$ cat src/rtl/regfile_wb_arbiter.sv
// regfile_wb_arbiter
//   Owns the single write port of the 32x32 register file. Each cycle it picks
//   the WB-stage ALU/load result if one is present, otherwise drains one
//   buffered multiplier result from a small in-order FIFO. A busy scoreboard
//   marks registers that still have a multiply outstanding.
//
//   Optional build macro: WB_BYPASS_EN -- a multiplier result arriving while
//   the FIFO is empty and no ALU result is present is written straight through
//   (latency 1) instead of being buffered.
//
// Ports:
//   clk, rst                    clock (rising edge), async active-high reset
//   Alu_Valid/Alu_Reg/Alu_Data  WB-stage result, always accepted
//   Issue_Valid/Issue_Reg       multiply issue, marks destination busy
//   Mul_Valid/Mul_Reg/Mul_Data  multiplier result, enqueued when Mul_Ready
//   Mul_Ready                   FIFO has room (combinational from count)
//   RegWrite/Write_Reg/Write_Data  registered register-file write port
//   Busy                        per-register pending-multiply bits
//   Fifo_Count                  occupied FIFO entries
//   Waw_Err                     sticky: ALU wrote a register marked busy
module regfile_wb_arbiter #(
  parameter int DEPTH  = 4,
  parameter int DATA_W = 32
) (
  input  logic                     clk,
  input  logic                     rst,
  input  logic                     Alu_Valid,
  input  logic [4:0]               Alu_Reg,
  input  logic [DATA_W-1:0]        Alu_Data,
  input  logic                     Issue_Valid,
  input  logic [4:0]               Issue_Reg,
  input  logic                     Mul_Valid,
  input  logic [4:0]               Mul_Reg,
  input  logic [DATA_W-1:0]        Mul_Data,
  output logic                     Mul_Ready,
  output logic                     RegWrite,
  output logic [4:0]               Write_Reg,
  output logic [DATA_W-1:0]        Write_Data,
  output logic [31:0]              Busy,
  output logic [$clog2(DEPTH):0]   Fifo_Count,
  output logic                     Waw_Err
);

  localparam int PTR_W = $clog2(DEPTH);
  localparam logic [PTR_W:0] FULL_CNT = (PTR_W + 1)'(DEPTH);

  logic [4:0]        mem_reg  [DEPTH];
  logic [DATA_W-1:0] mem_data [DEPTH];
  logic [PTR_W-1:0]  rd_ptr, wr_ptr;

  logic              enq, fifo_empty, pop, bypass, push;
  logic              mul_wr_en;
  logic [4:0]        mul_wr_reg;
  logic [DATA_W-1:0] mul_wr_data;
  logic [31:0]       busy_next;
  logic [PTR_W:0]    cnt_next;

  // Credit depends on the registered count only; a pop in the same cycle
  // does not open a slot until the next cycle.
  assign Mul_Ready = (Fifo_Count < FULL_CNT);

  always_comb begin
    enq        = Mul_Valid && Mul_Ready;
    fifo_empty = (Fifo_Count == '0);
    pop        = !Alu_Valid && !fifo_empty;
`ifdef WB_BYPASS_EN
    bypass     = enq && fifo_empty && !Alu_Valid;
`else
    bypass     = 1'b0;
`endif
    push        = enq && !bypass;
    mul_wr_en   = pop || bypass;
    mul_wr_reg  = pop ? mem_reg[rd_ptr]  : Mul_Reg;
    mul_wr_data = pop ? mem_data[rd_ptr] : Mul_Data;

    // Clear first, then set, so a same-cycle issue to the same register wins.
    busy_next = Busy;
    if (mul_wr_en && (mul_wr_reg != '0))
      busy_next[mul_wr_reg] = 1'b0;
    if (Issue_Valid && (Issue_Reg != '0))
      busy_next[Issue_Reg] = 1'b1;

    cnt_next = Fifo_Count;
    if (push && !pop)
      cnt_next = Fifo_Count + 1'b1;
    else if (!push && pop)
      cnt_next = Fifo_Count - 1'b1;
  end

  // Storage is not reset: occupancy is tracked solely by the pointers/count.
  always_ff @(posedge clk) begin
    if (push) begin
      mem_reg[wr_ptr]  <= Mul_Reg;
      mem_data[wr_ptr] <= Mul_Data;
    end
  end

  always_ff @(posedge clk or posedge rst) begin
    if (rst) begin
      rd_ptr     <= '0;
      wr_ptr     <= '0;
      Fifo_Count <= '0;
      Busy       <= '0;
      Waw_Err    <= 1'b0;
      RegWrite   <= 1'b0;
      Write_Reg  <= '0;
      Write_Data <= '0;
    end else begin
      Fifo_Count <= cnt_next;
      Busy       <= busy_next;
      if (push)
        wr_ptr <= wr_ptr + 1'b1;
      if (pop)
        rd_ptr <= rd_ptr + 1'b1;

      if (Alu_Valid && (Alu_Reg != '0) && Busy[Alu_Reg])
        Waw_Err <= 1'b1;

      // Writes to r0 are consumed but never reach the register file; the
      // address/data outputs keep their last real write.
      if (Alu_Valid) begin
        RegWrite <= (Alu_Reg != '0);
        if (Alu_Reg != '0) begin
          Write_Reg  <= Alu_Reg;
          Write_Data <= Alu_Data;
        end
      end else if (mul_wr_en) begin
        RegWrite <= (mul_wr_reg != '0);
        if (mul_wr_reg != '0) begin
          Write_Reg  <= mul_wr_reg;
          Write_Data <= mul_wr_data;
        end
      end else begin
        RegWrite <= 1'b0;
      end
    end
  end

endmodule

$ cat config.mk
export PLATFORM = asap7
export DESIGN_NAME = regfile_wb_arbiter
export DESIGN_NICKNAME = d
export VERILOG_FILES = /design/src/rtl/regfile_wb_arbiter.sv
export SDC_FILE = /design/constraint.sdc
export NUM_CORES = 1
export LEC_CHECK = 0
export BUFFER_PORTS_ARGS = -buffer_cell BUFx3_ASAP7_75t_R
export CAP_MARGIN = 20
export CORE_MARGIN = 3
export CORE_UTILIZATION = 47
export CORNER = BC
export CTS_BUF_LIST = BUFx4_ASAP7_75t_R BUFx8_ASAP7_75t_R
export DETAILED_ROUTE_END_ITERATION = 8
export PLACE_DENSITY_LB_ADDON = 0.1
export SETUP_SLACK_MARGIN = 10.0
export SKIP_CTS_REPAIR_TIMING = 1
export SLEW_MARGIN = 20
export SYNTH_ARGS = -nofsm -noshare
export SYNTH_HDL_FRONTEND = slang
export SYNTH_SLANG_ARGS = --single-unit
$ cat constraint.sdc
# times in ps, capacitances in fF
create_clock -name clk -period 650 [get_ports clk]
set_input_delay 65 -clock clk [delete_from_list [all_inputs] [get_ports clk]]
set_output_delay 65 -clock clk [all_outputs]
set_load 0.5 [all_outputs]
# After elaboration in Yosys (flattened, before gate mapping)
# Memory sizes are Yosys's and may differ from the RTL's.
# Cells that the tools add are included.
# classes
n_div	0
add_sub_neg	4
order_cmp	6
n_bitwise	3
n_reduce_logical	22
shift	0
n_eq_ne	1
mul	0
n_mux	23
# op_table
operator	n
2-to-1 mux 32 bit	6
AND 32 bit	1
NOT 32 bit	1
OR 32 bit	1
2-to-1 mux 5 bit	5
< comparator 5 x 6 -> 1 bit (second input constant)	3
nonzero test 5 bit	3
demux 1 bit (select 5 bit)	2
greater-or-equal comparator 5 x 1 -> 1 bit (second input constant)	2
logical AND 1 bit	10
2-to-1 mux 1 bit	7
2-to-1 mux 3 bit	2
nonzero test 2 bit	3
binary-select mux 1 bit (select 5 bit)	1
adder 2 x 1 -> 2 bit (second input constant)	2
zero test 1 bit	4
adder 3 x 1 -> 3 bit (second input constant)	1
zero test 3 bit	1
< comparator 3 bit (second input constant)	1
AND reduction 3 bit	1
subtractor 3 x 1 -> 3 bit (second input constant)	1
!= test 2 x 1 -> 1 bit (second input constant)	1
# totals
memories	2
rom_bits	0
latch_bits	0
out_inout_bits	75
elab_cells	69
inputBits	84
reg_bits	78
ramBits	148
# memory_table
name	depth	word_bits	rd	rd_ports_with_merged_regs	wr	line_no	text
mem_data	4	32	1	0	1	48	logic [DATA_W-1:0] mem_data [DEPTH];
mem_reg	4	5	1	0	1	47	logic [4:0] mem_reg [DEPTH];

# Logic depth before layout (Yosys ltp)
# Gate-level depths: netlist (run 1).
# depth
word_depth	13
depth_mapped	9
depth_no_buf	7

# Worst setup path after synthesis (run 1)
# Ideal clock, no wire load.
# synth_timing
path_kind	input to register
start	input port Alu_Valid
end	register Write_Data[10]
path_slack_ps	395.8
required_time_ps	635.3
setup_time_ps	14.7
arrival_time_ps	239.5
path_stages	9
path_buffers	3
path_cell_list	BUFx3 -> AO31x2 -> NAND2x1 -> OA31x2 -> OR5x1 -> NAND2x1 -> BUFx6f -> BUFx6f -> AO22x2
# synth_between
elab_chain_len	6
word_cells_on_any_way	9
cone_classes	eq/ne (1); mux (2); reduce/logical (6)
# synth_lines
element	line_no	text
from (decl)	27	input logic Alu_Valid,
zero test 1 bit	65	pop = !Alu_Valid && !fifo_empty;
logical AND 1 bit	65	
2-to-1 mux 5 bit	73	mul_wr_reg = pop ? mem_reg[rd_ptr] : Mul_Reg;
nonzero test 5 bit	129	if (mul_wr_reg != '0) begin
nonzero test 2 bit (no line)	-	
AND reduction 3 bit (no line)	-	
to (signal assigned)	125	Write_Data <= Alu_Data;
to (signal assigned)	131	Write_Data <= mul_wr_data;
to (decl)	38	output logic [DATA_W-1:0] Write_Data,
# Parallel ways exist; a longest one is shown, timed or not.
# A chain may end at the register's enable or synchronous reset.

# Worst setup path in the final report (run 1)
# layout_timing
start	register rd_ptr[0]
end	register Write_Data[19]
# layout_between
elab_chain_len	5
word_cells_on_any_way	9
cone_classes	mux (4); reduce/logical (3); memory (2)
# layout_lines
element	line_no	text
from (decl)	49	logic [PTR_W-1:0] rd_ptr, wr_ptr;
from (signal assigned)	114	rd_ptr <= rd_ptr + 1'b1;
memory (4 x 5 bit)	-	
2-to-1 mux 5 bit	73	
nonzero test 5 bit	129	
nonzero test 2 bit (no line)	-	
AND reduction 3 bit (no line)	-	
# Parallel ways exist; a longest one is shown, timed or not. The select of a mux whose other input is x is not followed.

==> impl_metrics.tcl, run 1 <==
set metrics [dict create \
    drt_iter0_drc 258 \
    yosysSeqAreaShare_pct 44.9 \
    skew_ps 5.19 \
    grt_usage_pct 7.29 \
    core-area_um2 334 \
    grt_pass1_vias 9916 \
    nets 1491 \
    pwr-share-clk_pct 15.1 \
    synth.distinct_cells 35 \
    drive_gt1_share_pct 28.1 \
    postSynthCellCount 1226 \
    final_common_cell "INVx1" \
    setup_viol 0 \
    p_int_mw 1.95 \
    slew-limit-headroom_pct 27.3 \
    cts_num_sinks 225 \
    worst_pin_slew_ps 233 \
    worstHoldPathType "in -> async" \
    die_x_um 24.5 \
    fillers 1863 \
    numCtsBuffers 27 \
    grt_max_degree 95 \
    dieArea_um2 601 \
    largest_reg_flops 128 \
    fin_setup_tns_ps 0 \
    crit_type "reg -> reg" \
    min_period_over_period_pct 65.7 \
    clk_pin_slew_worst_paths_ps 12 \
    fmax_mhz 2340 \
    clk_latency_ps 73 \
    mostFrequentLayoutCells "INVx1 (166), AO21x1 (165), BUFx3 (165)" \
    peakVddDrop_mv 5.13 \
    drv_cap 0 \
    crit_slowest_cell "NAND2x1" \
    start_util_pct 48.2 \
    cts_tree "built" \
    port_buffers 157 \
    critPathRequiredTime_ps 706 \
    path_cells "INVx1 -> OA211x2 -> OR4x1 -> OR5x1 -> NAND2x1 -> AO22x2" \
    reg.largest.list "mem_data (128), Write_Data (32), Busy (31)" \
    grt_pass1_wl_um 5620 \
    end_kind "flip-flop" \
    rows 67 \
    cp-startpoint "rd_ptr[0]" \
    wl_per_cell_um 2.39 \
    fin_area_um2 183 \
    synth_seq_cells 225 \
    syn_area_um2 161 \
    crit_buf_inv 1 \
    dr.pass1.iters 4 \
    hold_viol 0 \
    dpl_cell_area_um2 176 \
    antenna_left 0 \
    cts.path.max_buffers 3 \
    cp_top_family "simple AND/OR/NAND/NOR gates" \
    vias 11100 \
    cp-start-kind "flip-flop" \
    gr-total-overflow 0 \
    p_sw_uw 948 \
    remaining_drc_errors 0 \
    rsz0062_at_grt "false" \
    diodes 0 \
    ys_warn_count 1 \
    dieHeight_um 24.5 \
    power_density_nw_per_um2 15900 \
    slew_violations 0 \
    arrival_ps 483 \
    cts-root-buf "BUFx4" \
    cpPeakStageDelay_ps 79 \
    totalWireLength_um 3730 \
    pwr-share-comb_pct 43.8 \
    gp_congestion 0.573 \
    vias_per_cell 7.11 \
    leakage_nw 98.9 \
    critPathMaxFanout 40 \
    htreeDepth 1 \
    syn_to_final_growth_pct 13.4 \
    min_period_ps 427 \
    ios 159 \
    regMostFlops "mem_data" \
    switching_share_pct 32.7 \
    dp_hpwl_um 2670 \
    status "finished, final reports clean" \
    timing.rr.start "rd_ptr[0]" \
    synth_area_per_cell_um2 0.131 \
    p_seq_share_pct 41.2 \
]
## power by group through the flow
stage          combinational, mW  clock, mW  sequential, mW
2_1_floorplan               1.05          0            1.18
5_1_grt                     1.34      0.459            1.21
4_1_cts                     1.27      0.441            1.19
3_5_place_dp                1.27          0            1.21
3_3_place_gp                1.26          0            1.21
6_report                    1.27      0.437            1.19
## cell families (layout without fill, tap and decap cells)
family | count (synthesis) | in the layout | share of synthesized area (%)
flops | 225 | 225 | 44.9
fa+ha+maj | 1 | 1 | 0.127
simple gates | 359 | 359 | 19.7
xor+xnor | 5 | 5 | 0.498
compound gates | 376 | 376 | 25.7
buf+inv | 258 | 382 | 8.92
other cells | 2 | 78 | 0.0543
## metrics by stage
step | hold WS, ps | power, mW | util, % | setup WS, ps | instances
floorplan | 36.9 | 2.23 | - | 396 | 1302
finish | 2.77 | 2.90 | 54.7 | 223 | 1560
global placement | 38.2 | 2.47 | 52.6 | 238 | 1510
CTS | -3.08 | 2.91 | 54.6 | 229 | 1559
global route | 0.0671 | 3.00 | 54.7 | 204 | 1560
detailed placement | 38.6 | 2.48 | 52.6 | 236 | 1510
## Yosys cell counts, drive strengths merged
cell type | n | share of area, %
AO211 | 4 | 0.58
AO22 | 32 | 2.8
OAI21 | 14 | 1.0
OA31 | 3 | 0.41
AND4 | 9 | 0.57
DFFASRHQN | 77 | 18
NOR2 | 158 | 8.6
AO32 | 5 | 0.36
AND3 | 23 | 1.2
AND2 | 10 | 0.54
NAND2 | 98 | 5.3
AO21 | 165 | 9.0
INV | 166 | 4.5
XNOR2 | 4 | 0.40
OR4 | 7 | 0.44
AOI21 | 1 | 0.072
AOI211 | 4 | 0.43
BUF | 92 | 4.4
OR5 | 4 | 0.29
XOR2 | 1 | 0.10
AO31 | 3 | 0.43
AOI22 | 2 | 0.18
DFFHQN | 148 | 27
TIEHI | 1 | 0.027
FA | 1 | 0.13
OA211 | 122 | 8.8
OAI22 | 12 | 1.1
OR3 | 46 | 2.5
OR2 | 4 | 0.22
OA21 | 9 | 0.57
TIELO | 1 | 0.027
## worst paths after layout
path,to,cells past startpoint,slack (ps)
max,Write_Data[19],6,223
min,Write_Data[24],2,3
max reg2reg,Write_Data[19],6,223
min reg2reg,Write_Reg[2],1,39
max in group asynchronous,Write_Data[3],3,543
min in group clk,mem_data[0][17],2,7
## area by class of cell
type                       count  area, µm²  area share [%]
timing repair buffer         167       14.7            8.02
sequential                   225       72.3            39.6
tie                           78       3.41            1.87
tap                          134       3.91            2.14
clock inverter                 9      0.583           0.319
clock buffer                  40       6.20            3.39
inverter                     166       7.29            3.99
multi-input combinational    741       74.3            40.7
## per-layer routing
metal | up-vias | track usage, % | wire length, µm
M6 | 0 | 0 | 0
M2 | 5978 | 17.0 | 1510
M3 | 588 | 13.6 | 1620
M7 | - | 0 | 0
M1 | 4397 | - | -
M4 | 130 | 2.73 | 402
M5 | 0 | 2.27 | 195
Note: power is estimated with default switching activity, not from simulation.
==> run 2: changes to the inputs <==
--- a/config.mk
+++ b/config.mk
@@ -5,6 +5,7 @@
 export SDC_FILE = /design/constraint.sdc
 export NUM_CORES = 1
 export LEC_CHECK = 0
+export ABC_AREA = 1
 export BUFFER_PORTS_ARGS = -buffer_cell BUFx3_ASAP7_75t_R
 export CAP_MARGIN = 20
 export CORE_MARGIN = 3
==> constraint.sdc (replaced) <==
# times in ps, capacitances in fF
create_clock -name clk -period 440 [get_ports clk]
set_input_delay 44 -clock clk [delete_from_list [all_inputs] [get_ports clk]]
set_output_delay 44 -clock clk [all_outputs]
set_load 0.5 [all_outputs]
==> run 2 against run 1 <==
Net effect: via count rose by 12%; register-to-register slack got worse by 130 ps; critical path depth rose by 5; cell count rose by 13%; power rose by 54%; sequential share of layout area fell by 3.6 points; core utilization rose by 2.1 points; hold slack improved by 0.18 ps; sequential power rose by 40%; non-clock buffer count rose by 129.
==> impl_metrics.tcl, run 2 <==
set metrics [dict create \
    synth_area_leaders "DFFHQNx1 (25%), DFFASRHQNx1 (17%), AO21x1 (14%)" \
    drv_cap 0 \
    grt_pass1_wl_um 6150 \
    synth_area_per_cell_um2 0.132 \
    antenna_left 0 \
    critPathMaxFanout 41 \
    layout.cells.non_filler 1761 \
    drive_gt1_share_pct 27.8 \
    setup_viol 0 \
    regMostFlops "mem_data" \
    synthArstFlopShare_pct 34.2 \
    slew_violations 0 \
    port_buffers 157 \
    cts_tree "built" \
    use_m4_pct 2.68 \
    clk_latency_ps 73 \
    diodes 0 \
    final_common_cell "AO21x1" \
    reg.largest.list "mem_data (128), Write_Data (32), Busy (31)" \
    power_density_nw_per_um2 22100 \
    fin_setup_tns_ps 0 \
    m2Wirelength_um 1750 \
    pre_cts_slack_ps 92.7 \
    nets 1692 \
    cts_num_sinks 225 \
    dp_cells 1599 \
    dr.pass1.iters 4 \
    critPathRequiredTime_ps 497 \
    syn_area_um2 171 \
    fillers 2051 \
    vias_per_cell 7.03 \
    rows 69 \
    core-area_um2 354 \
    timing.rr.start "rd_ptr[1]" \
    largest_reg_flops 128 \
    gp_congestion 0.557 \
    grt_pass1_vias 10500 \
    m2_usage_pct 19.2 \
    hold_viol 0 \
    htreeDepth 1 \
    hold_slack_ps 2.96 \
    synthTopCellsByCount "AO21x1 (265), NAND2x1 (198), DFFHQNx1 (148)" \
    peakVddDrop_mv 4.80 \
    grt_usage_pct 7.68 \
    grtUsagem3_pct 13.4 \
    synth.distinct_cells 34 \
    dp_hpwl_um 2960 \
    yosysMostFrequentCell "AO21x1" \
    synth_seq_cells 225 \
    m4_length_um 428 \
    cts.path.max_buffers 3 \
    status "finished, final reports clean" \
    timing.final.ws_setup_ps 96.9 \
    clk_pin_slew_worst_paths_ps 13 \
    ys_warn_count 1 \
    dieHeight_um 25.1 \
    end_kind "flip-flop" \
    top_usage_layer "M2" \
    slew-limit-headroom_pct 24.9 \
    min_period_ps 343 \
    drt_iter0_drc 272 \
    die_x_um 25.1 \
    arrival_ps 401 \
    yosysSeqAreaShare_pct 42.3 \
    numCtsBuffers 27 \
    dpl_cell_area_um2 186 \
    gr-total-overflow 0 \
    cp-start-kind "flip-flop" \
    power.total_mw 4.45 \
    fin_area_um2 201 \
    wl_m3_um 1780 \
    synthFlopType "DFFHQNx1" \
    wl_per_cell_um 2.37 \
    worst_pin_slew_ps 240 \
    vias 12400 \
    postSynthCellCount 1300 \
    start_util_pct 48.3 \
    skew_ps 5.25 \
    post-route-util_pct 56.8 \
    yosysTopAreaCell "DFFHQNx1" \
    syn_to_final_growth_pct 17.5 \
    worstHoldPathType "in -> async" \
    ios 159 \
    mostFrequentLayoutCells "AO21x1 (264), NAND2x1 (198), BUFx3 (172)" \
    remaining_drc_errors 0 \
    synth.top_cell.area_share_pct 25.2 \
    totalWireLength_um 4180 \
    grt_max_degree 79 \
    cts-root-buf "BUFx4" \
    cp-startpoint "rd_ptr[1]" \
    rsz0062_at_grt "false" \
    min_period_over_period_pct 78.0 \
    fmax_mhz 2910 \
    leakage_nw 108 \
    dieArea_um2 629 \
    crit_type "reg -> reg" \
]
## run 2: cell type report
class | instances | area, µm² | area share (%)
Clock buffer | 35 | 5.39 | 2.68
Clock inverter | 10 | 0.583 | 0.290
Tie cell | 78 | 3.41 | 1.70
Inverter | 106 | 4.81 | 2.39
Sequential cell | 225 | 72.3 | 36.0
Multi-Input combinational cell | 873 | 85.8 | 42.7
Tap cell | 138 | 4.02 | 2.00
Timing Repair Buffer | 296 | 24.6 | 12.2
## run 2: worst max-delay path, stage by stage (launching register included)
cell         delay, ps
DFFASRHQNx1         39
BUFx3               41
INVx1               38
OA21x2              23
OAI21x1              6
AOI21x1             23
NAND2x1             27
NOR2x2              15
AOI21x1             35
BUFx3               39
OAI21x1             12
NAND2x1             11
## run 2: per-layer routing
| metal | vias up | part of all wire [%] |
|---|---|---|
| M1 | 4809 | - |
| M2 | 6779 | 42 |
| M3 | 660 | 42 |
| M4 | 129 | 10 |
| M5 | 0 | 5.5 |
| M6 | 0 | 0 |
| M7 | - | 0 |
## run 2: cells by family after synthesis
family / Yosys count / share of synthesized area, %
adders and majority gates: 1 / 0.119
DFF: 225 / 42.3
AOI/OAI and AO/OA: 472 / 27.2
other: 2 / 0.0512
and+or+nand+nor: 394 / 22.3
xor gates and xnor gates: 6 / 0.563
buffers and inverters: 200 / 7.50
## run 2: path summary, 6_finish.rpt
path / cells after the start / slack (ps) / to
setup / recovery: 11 / 97 / Write_Data[12]
hold reg to reg: 1 / 39 / Busy[3]
max in group asynchronous: 4 / 363 / Busy[27]
hold / removal: 3 / 3 / Write_Data[14]
setup reg to reg: 11 / 97 / Write_Data[12]
min in group clk: 5 / 5 / Write_Data[13]
## run 2: power breakdown
group	leakage (nW)	switching, mW	total [mW]	internal, mW
Sequential	31.1	0.241	1.67	1.43
Clock	4.89	0.278	0.596	0.318
Combinational	72.3	1.11	2.18	1.07
Total	108	1.63	4.45	2.82
==> run 3: changes to the inputs <==
==> constraint.sdc (replaced) <==
# times in ps, capacitances in fF
create_clock -name clk -period 280 [get_ports clk]
set_input_delay 28 -clock clk [delete_from_list [all_inputs] [get_ports clk]]
set_output_delay 28 -clock clk [all_outputs]
set_load 0.5 [all_outputs]
==> run 3 against run 2 <==
Net effect: highest routed layer unchanged; setup slack got worse by 87 ps; register-to-register slack got worse by 87 ps; fmax rose by 27%; critical path type unchanged; core utilization rose by 4.9 points; final area rose by 8.7%; global-route usage barely moved; critical path depth fell by 2; die area did not move.
==> impl_metrics.tcl, run 3 (synthesis gave the netlist of run 2 again) <==
set metrics [dict create \
    crit_slowest_cell "DFFASRHQNx1" \
    reg2reg_depth 9 \
    drv_cap 0 \
    skew_ps 6.51 \
    power.total_mw 7.48 \
    min_period_ps 270 \
    fin_area_um2 218 \
    die_x_um 25.1 \
    hold_viol 0 \
    mostFrequentLayoutCells "AO21x1 (264), BUFx2 (261), NAND2x1 (198)" \
    cts-root-buf "BUFx4" \
    timing.rr.start "rd_ptr[0]" \
    critPathMaxFanout 40 \
    regMostFlops "mem_data" \
    cts.path.max_buffers 3 \
    drive_gt1_share_pct 35.5 \
    layout.cells.non_filler 1958 \
    core-area_um2 354 \
    nets 1884 \
    cts_tree "built" \
    rows 69 \
    m4_length_um 433 \
    status "finished, final reports clean" \
    clk_latency_ps 75 \
    diodes 0 \
    peakVddDrop_mv 7.69 \
    power_density_nw_per_um2 34200 \
    cpPeakStageDelay_ps 64 \
    cp-startpoint "rd_ptr[0]" \
    rr_endpoint "Write_Data[19]" \
    vias_per_cell 6.76 \
    min_to "wr_ptr[0]" \
    crit_buf_inv 3 \
    min_from "Mul_Valid" \
    remaining_drc_errors 0 \
    grt_max_degree 70 \
    critPathMostFrequentCell "AO21x1" \
    grt_usage_pct 7.64 \
    hold_depth 4 \
    critPathRequiredTime_ps 337 \
    start_util_pct 48.3 \
    slew_violations 0 \
    dieHeight_um 25.1 \
    post-route-util_pct 61.7 \
    fin_setup_tns_ps 0 \
    wl_per_cell_um 2.25 \
    fmax_mhz 3710 \
    syn_to_final_growth_pct 27.8 \
    min_period_over_period_pct 96.3 \
    gp_congestion 0.563 \
    dpl_cell_area_um2 189 \
    largest_reg_flops 128 \
    final_common_cell "AO21x1" \
    dp_cells 1619 \
    rsz0062_at_grt "true" \
    gr-total-overflow 0 \
    crit_type "reg -> reg" \
    hold_slack_ps 4.11 \
    cp-start-kind "flip-flop" \
    cp_top_family "compound AO/OA/AOI/OAI gates" \
    totalWireLength_um 4400 \
    ios 159 \
    numCtsBuffers 27 \
    vias 13200 \
    worstHoldPathType "in -> reg" \
    leakage_nw 121 \
    worst_pin_slew_ps 188 \
    dr.pass1.iters 4 \
    timing.final.ws_setup_ps 10.4 \
    reg.largest.list "mem_data (128), Write_Data (32), Busy (31)" \
    dp_hpwl_um 3030 \
    cts_num_sinks 225 \
    path_cells "BUFx3 -> BUFx4f -> BUFx4 -> AO21x1 -> AO21x1 -> AOI21x1 -> AO21x1 -> OAI21x1 -> NAND2x1" \
    arrival_ps 327 \
    r2r_setup_slack_ps 10 \
    grt_pass1_wl_um 6130 \
    clk_pin_slew_worst_paths_ps 13 \
    antenna_left 0 \
    port_buffers 157 \
    end_kind "flip-flop" \
    fillers 1984 \
    m2Wirelength_um 1770 \
    slew-limit-headroom_pct 41.4 \
    dieArea_um2 629 \
    setup_viol 0 \
    wl_m3_um 1990 \
    pre_cts_slack_ps 20.3 \
    drt_iter0_drc 227 \
    grt_pass1_vias 10600 \
    htreeDepth 1 \
]
run 3: cell count changes in the layout (fill, tap and decap cells not counted), sizes merged:
| cell | before | now |
|---|---|---|
| BUF | 331 | 530 |
| INV | 116 | 114 |
run 3: how the worst max path moves through the flow:
stage	slack (ps)	depth (start not counted)	endpoint
floorplan	37	12	Write_Data[17]
global placement	22	10	Write_Data[15]
detailed placement	20	10	Write_Data[14]
CTS	15	10	Write_Data[11]
global route	2	9	Write_Data[19]
finish	10	9	Write_Data[19]
run 3: where the power goes:
| part | internal [mW] | switching (mW) |
|---|---|---|
| sequential | 2.25 | 0.381 |
| combinational | 1.96 | 1.85 |
| clock | 0.592 | 0.441 |
run 3: cell type report:
| class | instances | area, µm² | area share, % |
|---|---|---|---|
| Multi-Input combinational cell | 873 | 85.8 | 39.3 |
| Sequential cell | 225 | 72.3 | 33.1 |
| Timing Repair Buffer | 487 | 41.1 | 18.8 |
| Clock buffer | 43 | 6.50 | 2.98 |
| Inverter | 106 | 4.83 | 2.21 |
| Tap cell | 138 | 4.02 | 1.84 |
| Tie cell | 78 | 3.41 | 1.56 |
| Clock inverter | 7 | 0.379 | 0.173 |
| Timing Repair inverter | 1 | 0.0583 | 0.0267 |
run 3: metal layers:
metal	GRT usage [%]	share of wire [%]	vias to the layer above
M7	0	0	-
M6	0	0	0
M5	2.50	4.7	0
M4	2.65	9.8	120
M3	13.8	45	723
M2	18.6	40	7199
M1	-	-	5198
run 3: worst min-delay path: stages:
cell and delay, ps:
BUFx2 11, BUFx3 12, AND2x2 18, XOR2x2 21
